<file path="src/rtl/mem_wb_stage.sv">
// MEM/WB pipeline stage: passes ALU results straight through and stalls upstream while a
// memory access waits for its ack. Optional forwarding outputs are enabled by MEM_WB_FWD_EN.
module mem_wb_stage (
  input  logic        clk,
  input  logic        rst_n,
  input  logic        In_Valid,
  input  logic        In_RegWrite,
  input  logic        In_MemRead,
  input  logic        In_MemWrite,
  input  logic [1:0]  In_MemToReg,
  input  logic [2:0]  In_WriteReg,
  input  logic [15:0] In_ALU_Result,
  input  logic [15:0] In_Store_Data,
  input  logic [15:0] In_PC_Adder,
  output logic        Stall_Out,
  output logic        Mem_Req,
  output logic        Mem_We,
  output logic [15:0] Mem_Addr,
  output logic [15:0] Mem_WData,
  input  logic        Mem_Ack,
  input  logic [15:0] Mem_RData,
  output logic        WB_Valid,
  output logic        WB_RegWrite,
  output logic [1:0]  WB_MemToReg,
  output logic [2:0]  WB_WriteReg,
  output logic [15:0] WB_ALU_Result,
  output logic [15:0] WB_Read_Data,
  output logic [15:0] WB_PC_Adder
`ifdef MEM_WB_FWD_EN
  ,
  output logic        Fwd_Valid,
  output logic [2:0]  Fwd_WriteReg,
  output logic [15:0] Fwd_Data
`endif
);

  localparam logic [0:0] IDLE   = 1'b0;
  localparam logic [0:0] ACCESS = 1'b1;

  logic [0:0]  state_q, state_d;

  logic        holdRegWrite_q, holdRegWrite_d;
  logic        holdWe_q, holdWe_d;
  logic [1:0]  holdMemToReg_q, holdMemToReg_d;
  logic [2:0]  holdWriteReg_q, holdWriteReg_d;
  logic [15:0] holdAlu_q, holdAlu_d;
  logic [15:0] holdStore_q, holdStore_d;
  logic [15:0] holdPc_q, holdPc_d;

  logic        wbValid_q, wbValid_d;
  logic        wbRegWrite_q, wbRegWrite_d;
  logic [1:0]  wbMemToReg_q, wbMemToReg_d;
  logic [2:0]  wbWriteReg_q, wbWriteReg_d;
  logic [15:0] wbAlu_q, wbAlu_d;
  logic [15:0] wbRdata_q, wbRdata_d;
  logic [15:0] wbPc_q, wbPc_d;

  logic inAccess;
  assign inAccess = (state_q == ACCESS);

  always_comb begin
    state_d        = state_q;
    holdRegWrite_d = holdRegWrite_q;
    holdWe_d       = holdWe_q;
    holdMemToReg_d = holdMemToReg_q;
    holdWriteReg_d = holdWriteReg_q;
    holdAlu_d      = holdAlu_q;
    holdStore_d    = holdStore_q;
    holdPc_d       = holdPc_q;
    wbValid_d      = 1'b0;
    wbRegWrite_d   = 1'b0;
    wbMemToReg_d   = wbMemToReg_q;
    wbWriteReg_d   = wbWriteReg_q;
    wbAlu_d        = wbAlu_q;
    wbRdata_d      = wbRdata_q;
    wbPc_d         = wbPc_q;

    if (inAccess) begin
      // Upstream inputs are ignored here; only the ack moves the stage on.
      if (Mem_Ack) begin
        state_d      = IDLE;
        wbValid_d    = 1'b1;
        wbRegWrite_d = holdRegWrite_q;
        wbMemToReg_d = holdMemToReg_q;
        wbWriteReg_d = holdWriteReg_q;
        wbAlu_d      = holdAlu_q;
        wbRdata_d    = holdWe_q ? 16'h0000 : Mem_RData;
        wbPc_d       = holdPc_q;
      end
    end else if (In_Valid) begin
      if (In_MemRead || In_MemWrite) begin
        state_d        = ACCESS;
        holdRegWrite_d = In_RegWrite;
        holdWe_d       = In_MemWrite;
        holdMemToReg_d = In_MemToReg;
        holdWriteReg_d = In_WriteReg;
        holdAlu_d      = In_ALU_Result;
        holdStore_d    = In_Store_Data;
        holdPc_d       = In_PC_Adder;
      end else begin
        wbValid_d    = 1'b1;
        wbRegWrite_d = In_RegWrite;
        wbMemToReg_d = In_MemToReg;
        wbWriteReg_d = In_WriteReg;
        wbAlu_d      = In_ALU_Result;
        wbRdata_d    = 16'h0000;
        wbPc_d       = In_PC_Adder;
      end
    end
  end

  always_ff @(posedge clk) begin
    if (!rst_n) begin
      state_q        <= IDLE;
      holdRegWrite_q <= 1'b0;
      holdWe_q       <= 1'b0;
      holdMemToReg_q <= 2'b00;
      holdWriteReg_q <= 3'b000;
      holdAlu_q      <= 16'h0000;
      holdStore_q    <= 16'h0000;
      holdPc_q       <= 16'h0000;
      wbValid_q      <= 1'b0;
      wbRegWrite_q   <= 1'b0;
      wbMemToReg_q   <= 2'b00;
      wbWriteReg_q   <= 3'b000;
      wbAlu_q        <= 16'h0000;
      wbRdata_q      <= 16'h0000;
      wbPc_q         <= 16'h0000;
    end else begin
      state_q        <= state_d;
      holdRegWrite_q <= holdRegWrite_d;
      holdWe_q       <= holdWe_d;
      holdMemToReg_q <= holdMemToReg_d;
      holdWriteReg_q <= holdWriteReg_d;
      holdAlu_q      <= holdAlu_d;
      holdStore_q    <= holdStore_d;
      holdPc_q       <= holdPc_d;
      wbValid_q      <= wbValid_d;
      wbRegWrite_q   <= wbRegWrite_d;
      wbMemToReg_q   <= wbMemToReg_d;
      wbWriteReg_q   <= wbWriteReg_d;
      wbAlu_q        <= wbAlu_d;
      wbRdata_q      <= wbRdata_d;
      wbPc_q         <= wbPc_d;
    end
  end

  // Hold registers keep the last op after completion, so the port is gated to zero in IDLE.
  assign Stall_Out = inAccess;
  assign Mem_Req   = inAccess;
  assign Mem_We    = inAccess & holdWe_q;
  assign Mem_Addr  = inAccess ? holdAlu_q : 16'h0000;
  assign Mem_WData = inAccess ? holdStore_q : 16'h0000;

  assign WB_Valid      = wbValid_q;
  assign WB_RegWrite   = wbRegWrite_q;
  assign WB_MemToReg   = wbMemToReg_q;
  assign WB_WriteReg   = wbWriteReg_q;
  assign WB_ALU_Result = wbAlu_q;
  assign WB_Read_Data  = wbRdata_q;
  assign WB_PC_Adder   = wbPc_q;

`ifdef MEM_WB_FWD_EN
  assign Fwd_Valid    = wbValid_q & wbRegWrite_q;
  assign Fwd_WriteReg = wbWriteReg_q;
  always_comb begin
    case (wbMemToReg_q)
      2'b01:   Fwd_Data = wbRdata_q;
      2'b10:   Fwd_Data = wbPc_q;
      default: Fwd_Data = wbAlu_q;
    endcase
  end
`endif

endmodule
</file>
<file path="config.mk">
export PLATFORM = ihp-sg13g2
export DESIGN_NAME = mem_wb_stage
export DESIGN_NICKNAME = d
export VERILOG_FILES = /design/src/rtl/mem_wb_stage.sv
export SDC_FILE = /design/constraint.sdc
export NUM_CORES = 1
export LEC_CHECK = 0
export ABC_AREA = 1
export BUFFER_PORTS_ARGS = -buffer_cell sg13g2_buf_2
export CAP_MARGIN = 20
export CORE_UTILIZATION = 54
export DETAILED_ROUTE_END_ITERATION = 10
export PLACE_DENSITY = 0.92
export SKIP_LAST_GASP = 1
export SLEW_MARGIN = 30
export SYNTH_ARGS = -nofsm -noshare
export SYNTH_HDL_FRONTEND = slang
export SYNTH_SLANG_ARGS = --single-unit
</file>
<file path="constraint.sdc">
create_clock -name clk -period 1.1 [get_ports clk]
set_input_delay 0.22 -clock clk [delete_from_list [all_inputs] [get_ports clk]]
set_output_delay 0.22 -clock clk [all_outputs]
set_load 0.005 [all_outputs]
</file>
==> metrics, run 1 <==
later-pin clock latency in the skew report approximately 300 ps; Core Footprint 0.01967 mm^2; Detail Placement HPWL between 15,000 and 20,000 um; actual transition at the worst max-transition pin 172.6 ps; instance count of the mapped netlist 750; total wire length ~26,000 um; Min Hold Slack about 120 ps; final count of negative-setup-slack endpoints 47; antenna fix cells 0; Post-DRT Antenna Nets 0; highest net fanout along the worst path 8; H-tree level count 4; slew margin rel. just over 90%; vias in the first global route around 5,500; final worst path period need around 1100 ps; Post-Layout Cell Count between 1,000 and 1,500; maximum operating frequency between 800 and 900 MHz; leading cell types by total area after synthesis sg13g2_dfrbpq_1, sg13g2_nand2_1, sg13g2_nor2_1; number of pins with negative max-slew slack in the final report 0; total global routing track utilization under 10%; max-cap check violation count 0; leading cell type in the layout, fill and taps excluded sg13g2_buf_2; global-route wire length before repair between 30,000 and 40,000 um; Boundary Pins 166; pin count of the biggest net entering global routing 17; share of synthesized area occupied by flip-flops and latches roughly 50%; number of buffers created by CTS 17; CTS Root Cell sg13g2_buf_8; number of buffers and inverters on the critical path 5; critical path type reg -> reg; Core Util, Final between 70% and 80%; cell area after synthesis around 0.011 mm^2; Wirelength per Cell ~23 um; type of element launching the critical path flip-flop; DIE AREA approximately 0.031 mm^2; maximum buffer depth of the clock tree 2; via/cell ratio 5.207; clock slew at the register clock pins of the worst setup and hold paths approximately 30 ps; die width between 150 and 200 um; largest voltage drop on the vdd net 0.01408 V; count of input and output buffers about 170; Lkg Pwr approximately 420 nW; setup repair after global routing missed its margin true; Clock Sinks between 100 and 150; outcome finished with violations; share of the clock period used by the worst path 104.1%; library cell with the largest summed area after synthesis sg13g2_dfrbpq_1; most instantiated flip-flop cell in the synthesis netlist sg13g2_dfrbpq_1; worst-path cell chain buf_8 > nor2_2 > nand2b_1 > buf_8 > inv_8 > buf_16 > buf_16 > nor2_2 > nor3_2; Final Power 10.67 mW; Req. time, crit path between 1000 and 1500 ps; proportion of layout cells with a drive suffix above 1 just over 30%; critical path's top delay family buffers and inverters; clock tree from TritonCTS built; total power per unit cell area just over 700 mW/mm^2; post-synthesis to final-layout area growth 38.74%; number of failing hold endpoints at the final stage 0; starting utilization of the core area 54.81%; Site Rows 37; PnR worst setup slack -45.19 ps; total overflow reported by the global router 0; failing checks fanout limit, setup timing; TritonRoute pass-1 iters 4; most frequent cells in the layout sg13g2_buf_2, sg13g2_nand2_1, sg13g2_tiehi; Die Height between 150 and 200 um; number of placed instances, taps included 1,055; average cell area after synthesis between 10 and 15 um^2; total number of tap cells 0; synth unique cells 20; vias after detailed routing between 5,000 and 6,000; Setup Slack @ Placement -11.64 ps; CP max stage delay about 230 ps; #FFs+latches synth around 110; starting DRC count in detailed routing 328; number of max-fanout violations in the final report 1; setup clock skew after layout 4.917 ps; arrival time at the worst endpoint about 1300 ps; final net count around 1,200; class of the worst hold path in -> reg; number of remaining DRC errors 0; antenna violations before repair 0; total number of yosys warnings 1; global placer's final weighted congestion about 0.53; area share of the largest cell type after synthesis 50.44%; crit path capture type flip-flop; master of the slowest instance on the critical path sg13g2_dfrbpq_2
-- where the power goes --
group	switching [mW]	total (mW)	internal (mW)
logic	0.698	1.38	0.682
clock network	1.13	3.31	2.18
registers	0.119	5.98	5.86
-- state kept, by name (all words and copies together), names as in the netlist --
register	count
WB_PC_Adder	16
WB_Read_Data	16
holdAlu_q	16
WB_RegWrite	1
Mem_Req	1
WB_WriteReg	3
holdPc_q	16
holdMemToReg_q	2
holdStore_q	16
holdWe_q	1
WB_Valid	1
holdRegWrite_q	1
WB_ALU_Result	16
WB_MemToReg	2
holdWriteReg_q	3
-- kinds of logic (layout without fill, tap and decap cells) --
| logic type | after synthesis | in the layout | synth area share (%) |
|---|---|---|---|
| buffers and inverters | 141 | 376 | 11.97 |
| AO/OA/AOI/OAI | 41 | 41 | 3.450 |
| AND/OR/NAND/NOR | 456 | 456 | 34.08 |
| other | 1 | 111 | 0.06732 |
| flip-flops | 111 | 111 | 50.44 |
-- final cells by class --
type,instances,area (um^2)
fillers,841,4712
tie cells,111,805.6
repair buffers,271,3083
inverters,87,537.1
multi-input cells,497,4338
flip-flops and latches,111,5440
clock buffers,17,749.3
clock inverters,1,5.443
-- timing repair --
action,4_1_cts,5_1_grt
hold buffers,0,0
endpoints found under the setup margin,34,135
pin swaps,0,11
gates resized for setup,20,137
setup buffers,6,16
-- per-layer routing --
layer | global-route usage (%) | vias up | wire, um
Metal4 | 0.2186 | 0 | 1245
Metal5 | 0 | - | 0
Metal1 | - | 2976 | -
Metal3 | 14.41 | 178 | 9855
Metal2 | 26.18 | 2548 | 14420
-- through the flow --
stage / cell area (um^2) / setup TNS, ps
floorplan: 11580 / 0
global placement: 13160 / 0
detailed placement: 13160 / -41.54
CTS: 14060 / -92.51
global route: 14960 / -5072
finish: 14960 / -643.3
-- cells in the mapped netlist, types with 2 or more instances --
library cell,instances
sg13g2_a21oi_1,41
sg13g2_buf_1,14
sg13g2_buf_16,4
sg13g2_buf_2,14
sg13g2_buf_4,14
sg13g2_buf_8,8
sg13g2_dfrbpq_1,111
sg13g2_inv_1,85
sg13g2_nand2_1,158
sg13g2_nand2_2,2
sg13g2_nand2b_1,2
sg13g2_nand3_1,52
sg13g2_nand3b_1,3
sg13g2_nor2_1,108
sg13g2_nor2_2,3
sg13g2_nor2b_1,74
sg13g2_nor3_1,54
-- tightest hold or removal path: stages --
cell and delay (ps):
sg13g2_buf_2 60, sg13g2_nor2_1 60, sg13g2_nor3_1 40
-- path summary, 6_finish.rpt --
check	endpoint	slack [ps]	startpoint	depth (start not counted)
max	holdPc_q[12]	-50	Mem_Req	9
min	holdStore_q[11]	120	In_Store_Data[11]	3
max reg2reg	holdPc_q[12]	-50	Mem_Req	9
min reg2reg	holdMemToReg_q[1]	310	holdMemToReg_q[1]	2
No activity file was read; power rests on OpenSTA's default activity.
==> run 2: changes to the inputs <==
--- a/config.mk
+++ b/config.mk
@@ -8,9 +8,9 @@
 export ABC_AREA = 1
 export BUFFER_PORTS_ARGS = -buffer_cell sg13g2_buf_2
 export CAP_MARGIN = 20
-export CORE_UTILIZATION = 54
+export CORE_UTILIZATION = 58
 export DETAILED_ROUTE_END_ITERATION = 10
-export PLACE_DENSITY = 0.92
+export PLACE_DENSITY = 0.95
 export SKIP_LAST_GASP = 1
 export SLEW_MARGIN = 30
 export SYNTH_ARGS = -nofsm -noshare
==> constraint.sdc (replaced) <==
create_clock -name clk -period 1.33 [get_ports clk]
set_input_delay 0.266 -clock clk [delete_from_list [all_inputs] [get_ports clk]]
set_output_delay 0.266 -clock clk [all_outputs]
set_load 0.005 [all_outputs]
==> run 2 against run 1 <==
  * The flow finishes with violations (fanout limit)
  * Critical path depth down 4
  * Core utilization fell by 1.1 points
  * Count of clock-buffer cells in the layout unchanged
  * Combinational power is 33% lower
  * Register-to-register slack improved by 180 ps
  * Sequential power is 18% lower
  * Setup slack improved by 120 ps
  * Via count decreased by 4.1%
  * Largest power group unchanged
==> metrics, run 2 (synthesis gave the netlist of run 1 again) <==
outcome finished with violations; failing checks fanout limit; relative contribution of the clock network to total power 22.3% (-8.7 points); max-cap check violation count 0 (unchanged); Die Height 171.3 um (-2.8%); final design instance area without fill 0.01347 mm^2 (-10%); Setup Slack @ Placement 92.55 ps (+104.2 ps); Lkg Pwr 357.4 nW (-15%); class of the worst hold path in -> reg; CP max stage delay 240 ps (about the same); total power per unit cell area 559.3 mW/mm^2 (-22%); total wire length 22,430 um (-12%); net switching power 1.353 mW (-30%); portion of total power attributed to sequential cells 65.4% (+9.3 points); final count of negative-setup-slack endpoints 0 (-100%); count of input and output buffers 165 (unchanged); via/cell ratio 5.072 (-2.6%); arrival time at the worst endpoint 990 ps (-320 ps); global placer's final weighted congestion 0.5457 (+2.4%); TritonRoute pass-1 iters 4 (unchanged); type of element launching the critical path flip-flop; leading cell type in the layout, fill and taps excluded sg13g2_buf_2; Clock Sinks 111 (unchanged); post-synthesis to final-layout area growth 24.92%; H-tree level count 4 (unchanged); Post-Layout Cell Count 1,078 (-1.6%); Core Footprint 0.01797 mm^2 (-8.6%); worst-path cell chain buf_8 > buf_2 > nand2_1 > inv_1 > buf_2; vias after detailed routing 5,468 (-4.1%); Boundary Pins 166 (unchanged); setup repair after global routing missed its margin false; Fillers 862 (+2.5%); actual transition at the worst max-transition pin 237.6 ps (+65.08 ps); total number of tap cells 0 (unchanged); master of the slowest instance on the critical path sg13g2_dfrbpq_2; logic gate share of total power 12.3% (-0.6 points); largest voltage drop on the vdd net 0.007903 V (-44%); slew margin rel. 90.52% (-2.6 points); net switching share of the total power 17.97% (-0.26 points); share of the clock period used by the worst path a little over nine tenths; clock slew at the register clock pins of the worst setup and hold paths 40 ps (about the same); pin count of the biggest net entering global routing 17 (unchanged); number of placed instances, taps included 1,057 (+0.19%); Post-DRT Antenna Nets 0 (unchanged); antenna violations before repair 0 (unchanged); maximum buffer depth of the clock tree 2 (unchanged); number of pins with negative max-slew slack in the final report 0 (unchanged); final worst path period need 1252 ps; number of remaining DRC errors 0 (unchanged); CTS Root Cell sg13g2_buf_4; Req. time, crit path 1060 ps (-200 ps); die width 171.3 um (-2.8%); total overflow reported by the global router 0 (unchanged); Detail Placement HPWL 18,240 um (+0.36%); most frequent cells in the layout sg13g2_buf_2, sg13g2_nand2_1, sg13g2_tiehi; Area after DPL 0.01299 mm^2 (-1.3%); Min Hold Slack 112.9 ps (-5.176 ps); total global routing track utilization 10.28% (+0.41 points); starting DRC count in detailed routing 264 (-20%); most frequent CP cell sg13g2_buf_2; later-pin clock latency in the skew report 340 ps (+40 ps); final net count 1,155 (-1.5%); number of buffers created by CTS 17 (unchanged); DIE AREA 0.02936 mm^2 (-5.5%); flop-to-flop setup slack 130 ps (+180 ps); PnR worst setup slack 78.37 ps (+123.6 ps); Wirelength per Cell 20.80 um (-11%); vias in the first global route 5,387 (-2.7%); highest net fanout along the worst path 8 (unchanged); cts-stage hold buffer count 0 (unchanged); clock tree from TritonCTS built; critical path type reg -> out; antenna fix cells 0 (unchanged); internal power 6.179 mW (-29%); Site Rows 35 (-5.4%); starting utilization of the core area 59.99% (+5.2 points); crit path capture type output port; maximum operating frequency 799.0 MHz; number of max-fanout violations in the final report 1 (unchanged); global-route wire length before repair 34,420 um (-3.0%); number of failing hold endpoints at the final stage 0 (unchanged); setup clock skew after layout 3.015 ps (-1.902 ps); proportion of layout cells with a drive suffix above 1 19.02% (-12 points)
## run 2: cell count changes in the layout (fill, tap and decap cells not counted), sizes merged
cell / before / now
buf: 288 / 271
## run 2: path summary, 6_finish.rpt
| kind | to | from | cells past startpoint |
|---|---|---|---|
| min | holdStore_q[5] | In_Store_Data[5] | 3 |
| max | Mem_Addr[1] | Mem_Req | 5 |
| max reg2reg | WB_PC_Adder[13] | Mem_Req | 8 |
| min reg2reg | holdPc_q[14] | holdPc_q[14] | 2 |
## run 2: metal layers
| metal | track usage (%) | vias up | routed length, um |
|---|---|---|---|
| Metal3 | 15.34 | 146 | 9401 |
| Metal4 | 0.1708 | 0 | 819 |
| Metal1 | - | 2931 | - |
| Metal5 | 0 | - | 0 |
| Metal2 | 26.83 | 2391 | 12210 |
## run 2: through the flow
step           utilization, %  total power, mW  setup TNS, ps
3_5_place_dp            72.27            5.872              0
5_1_grt                 74.94            7.814              0
4_1_cts                 74.57            7.547         -4.446
2_1_floorplan               -            5.558              0
3_3_place_gp            72.27            5.835              0
6_report                74.94            7.532              0
## run 2: area by class of cell
| type | instances | area [um^2] | share of cell area [%] |
|---|---|---|---|
| sequential | 111 | 5440 | 40.39 |
| multi-input combinational | 497 | 4046 | 30.04 |
| timing repair buffer | 254 | 2292 | 17.01 |
| tie | 111 | 805.6 | 5.981 |
| inverter | 87 | 488.1 | 3.624 |
| clock buffer | 17 | 391.9 | 2.910 |
| clock inverter | 1 | 5.443 | 0.04041 |
## run 2: power by group through the flow
stage          logic, mW  registers, mW  clock network [mW]
2_1_floorplan      0.605           4.95                   0
4_1_cts            0.911           4.92                1.71
3_5_place_dp       0.902           4.97                   0
5_1_grt             1.04           4.94                1.83
3_3_place_gp       0.875           4.96                   0
6_report           0.928           4.92                1.68
## run 2: worst max-delay path, delay by kind of cell, from the launching register on
| family | cells | cell delay [ps] |
|---|---|---|
| DFF | 1 | 240 |
| buffers and inverters | 4 | 340 |
| and+or+nand+nor | 1 | 60 |
## run 2: what timing repair did
| item | in CTS | in global routing |
|---|---|---|
| gates resized for setup | 7 | 7 |
| setup endpoints to repair | 30 | 28 |
| setup buffers | 0 | 3 |
==> run 3: changes to the inputs <==
--- a/config.mk
+++ b/config.mk
@@ -8,9 +8,11 @@
 export ABC_AREA = 1
 export BUFFER_PORTS_ARGS = -buffer_cell sg13g2_buf_2
 export CAP_MARGIN = 20
-export CORE_UTILIZATION = 58
+export CELL_PAD_IN_SITES_DETAIL_PLACEMENT = 0
+export CELL_PAD_IN_SITES_GLOBAL_PLACEMENT = 1
+export CORE_UTILIZATION = 40
 export DETAILED_ROUTE_END_ITERATION = 10
-export PLACE_DENSITY = 0.95
+export PLACE_DENSITY = 0.9
 export SKIP_LAST_GASP = 1
 export SLEW_MARGIN = 30
 export SYNTH_ARGS = -nofsm -noshare
==> run 3 against run 2 <==
  * Non-clock buffer count rose by 1
  * Cell count hardly changed
  * Die area increased by 35%
  * Clock skew fell by 0.68 ps
  * Setup slack better by 28 ps
  * Count of clock-buffer cells in the layout unchanged
  * Largest power group unchanged
  * Worst hold slack improved by 43 ps
  * The flow still finishes with violations (fanout limit)
  * Sequential power barely moved
==> metrics, run 3 (synthesis gave the netlist of run 1 again) <==
TritonRoute pass-1 iters 4 (unchanged); Req. time, crit path 1060 ps (about the same); Register-to-Register Path Depth 8 (unchanged); vias in the first global route 5,445 (+1.1%); setup clock skew after layout 2.335 ps (-0.6795 ps); leading cell type in the layout, fill and taps excluded sg13g2_buf_2; antenna fix cells 0 (unchanged); vias after detailed routing 5,180 (-5.3%); DIE AREA 0.03967 mm^2 (+35%); CTS Root Cell sg13g2_buf_8; later-pin clock latency in the skew report 290 ps (-50 ps); antenna violations before repair 0 (unchanged); number of failing hold endpoints at the final stage 0 (unchanged); largest voltage drop on the vdd net 0.01370 V (+73%); # Post-CTS Setup Buffers 0 (unchanged); Detail Placement HPWL 18,620 um (+2.1%); hold path start In_Store_Data[1]; Wirelength per Cell 20.64 um (-0.80%); global placer's final weighted congestion 0.5180 (-5.1%); Die Height 199.2 um (+16%); maximum buffer depth of the clock tree 2 (unchanged); total wire length 22,270 um (-0.71%); via/cell ratio 4.801 (-5.4%); PnR worst setup slack 106.7 ps (+28.34 ps); H-tree level count 4 (unchanged); total overflow reported by the global router 0 (unchanged); share of the clock period used by the worst path 91.98% (-2.1 points); number of remaining DRC errors 0 (unchanged); total power per unit cell area 620.0 mW/mm^2 (+11%); slew margin rel. 91.14% (+0.62 points); setup TNS 0 ps (unchanged); final worst path period need 1223 ps (-28.34 ps); maximum operating frequency 817.5 MHz (+2.3%); number of max-fanout violations in the final report 1 (unchanged); Fillers 1,635 (+90%); clock slew at the register clock pins of the worst setup and hold paths 30 ps (about the same); number of buffers created by CTS 17 (unchanged); Site Rows 43 (+23%); flop-to-flop setup slack 190 ps (+60 ps); Setup Slack @ Placement 44.58 ps (-47.96 ps); actual transition at the worst max-transition pin 222.1 ps (-15.58 ps); global-route wire length before repair 34,260 um (-0.46%); R2R Path Start Mem_Req; Lkg Pwr 861.6 nW (+140%); Post-DRT Antenna Nets 0 (unchanged); number of pins with negative max-slew slack in the final report 0 (unchanged); starting DRC count in detailed routing 142 (-46%); Area after DPL 0.01301 mm^2 (+0.20%); post-synthesis to final-layout area growth 28.04%; highest net fanout along the worst path 8 (unchanged); crit path capture type output port; Hold Path Depth 3 (unchanged); Clock Sinks 111 (unchanged); die width 199.2 um (+16%); final design instance area without fill 0.01380 mm^2 (+2.5%); proportion of layout cells with a drive suffix above 1 19.93% (+0.91 points); Core Footprint 0.02660 mm^2 (+48%); total number of tap cells 0 (unchanged); class of the worst hold path in -> reg; type of element launching the critical path flip-flop; final net count 1,156 (+0.087%); cts-stage hold buffer count 0 (unchanged); Boundary Pins 166 (unchanged); critical path type reg -> out; pin count of the biggest net entering global routing 17 (unchanged); final count of negative-setup-slack endpoints 0 (unchanged); most frequent cells in the layout sg13g2_buf_2, sg13g2_nand2_1, sg13g2_tiehi; starting utilization of the core area 40.52% (-19 points); clock tree from TritonCTS built; beginning of the critical path Mem_Req; arrival time at the worst endpoint 960 ps (-30 ps); count of input and output buffers 165 (unchanged); total global routing track utilization 7.541% (-2.7 points); Final Power 8.559 mW (+14%); outcome finished with violations; failing checks fanout limit; setup repair after global routing missed its margin false; max-cap check violation count 0 (unchanged)
[run 3: changes by cell type in the layout (fill, tap and decap cells not counted)]
cell           delta
sg13g2_buf_1      -9
sg13g2_buf_16    +16
sg13g2_buf_2     +12
sg13g2_buf_4      +1
sg13g2_buf_8     -19
[run 3: power breakdown]
part           switching (mW)  internal, mW  total [mW]
logic                   0.485         0.423       0.908
registers              0.0854          4.85        4.93
clock network           0.915          1.80        2.72
[run 3: metal layers]
layer   share of wire (%)  wire [um]  GRT usage [%]  up-vias
Metal1                  -          -              -     2935
Metal2                 55      12210          18.82     2197
Metal3                 44       9719          12.02       48
Metal4                1.5        335              0        0
Metal5                  0          0              0        -
[run 3: layout make-up]
type / instances / area (um^2) / area share (%)
inverter: 87 / 488.1 / 3.536
sequential: 111 / 5440 / 39.41
clock inverter: 1 / 5.443 / 0.03943
tie: 111 / 805.6 / 5.836
timing repair buffer: 255 / 2270 / 16.44
multi-input combinational: 497 / 4046 / 29.31
clock buffer: 17 / 749.3 / 5.428
[run 3: path summary, 6_finish.rpt]
| path | to |
|---|---|
| min reg2reg | holdPc_q[7] |
| max reg2reg | holdStore_q[7] |
| max | Mem_Addr[14] |
| min | holdStore_q[1] |
[run 3: timing repair]
action | CTS | global route
setup endpoints to repair | 24 | 17
endpoints found under the hold margin | 0 | 0
resized for setup | 4 | 6
gates cloned | 0 | 0
[run 3: critical path, cell delays in order (launching register included)]
cell             delay (ps)
sg13g2_dfrbpq_2         230
sg13g2_buf_8            100
sg13g2_buf_2            110
sg13g2_nand2_1           60
sg13g2_inv_1             60
sg13g2_buf_2             90
[run 3: stage by stage]
| stage | std cells | hold slack, ps | utilization, % |
|---|---|---|---|
| after floorplan | 860 | 283.1 | - |
| after global placement | 1060 | 293.3 | 48.88 |
| after detailed placement | 1061 | 297.2 | 48.91 |
| after CTS | 1079 | 133.7 | 51.79 |
| after global routing | 1079 | 130.9 | 51.89 |
| final | 1079 | 155.7 | 51.89 |
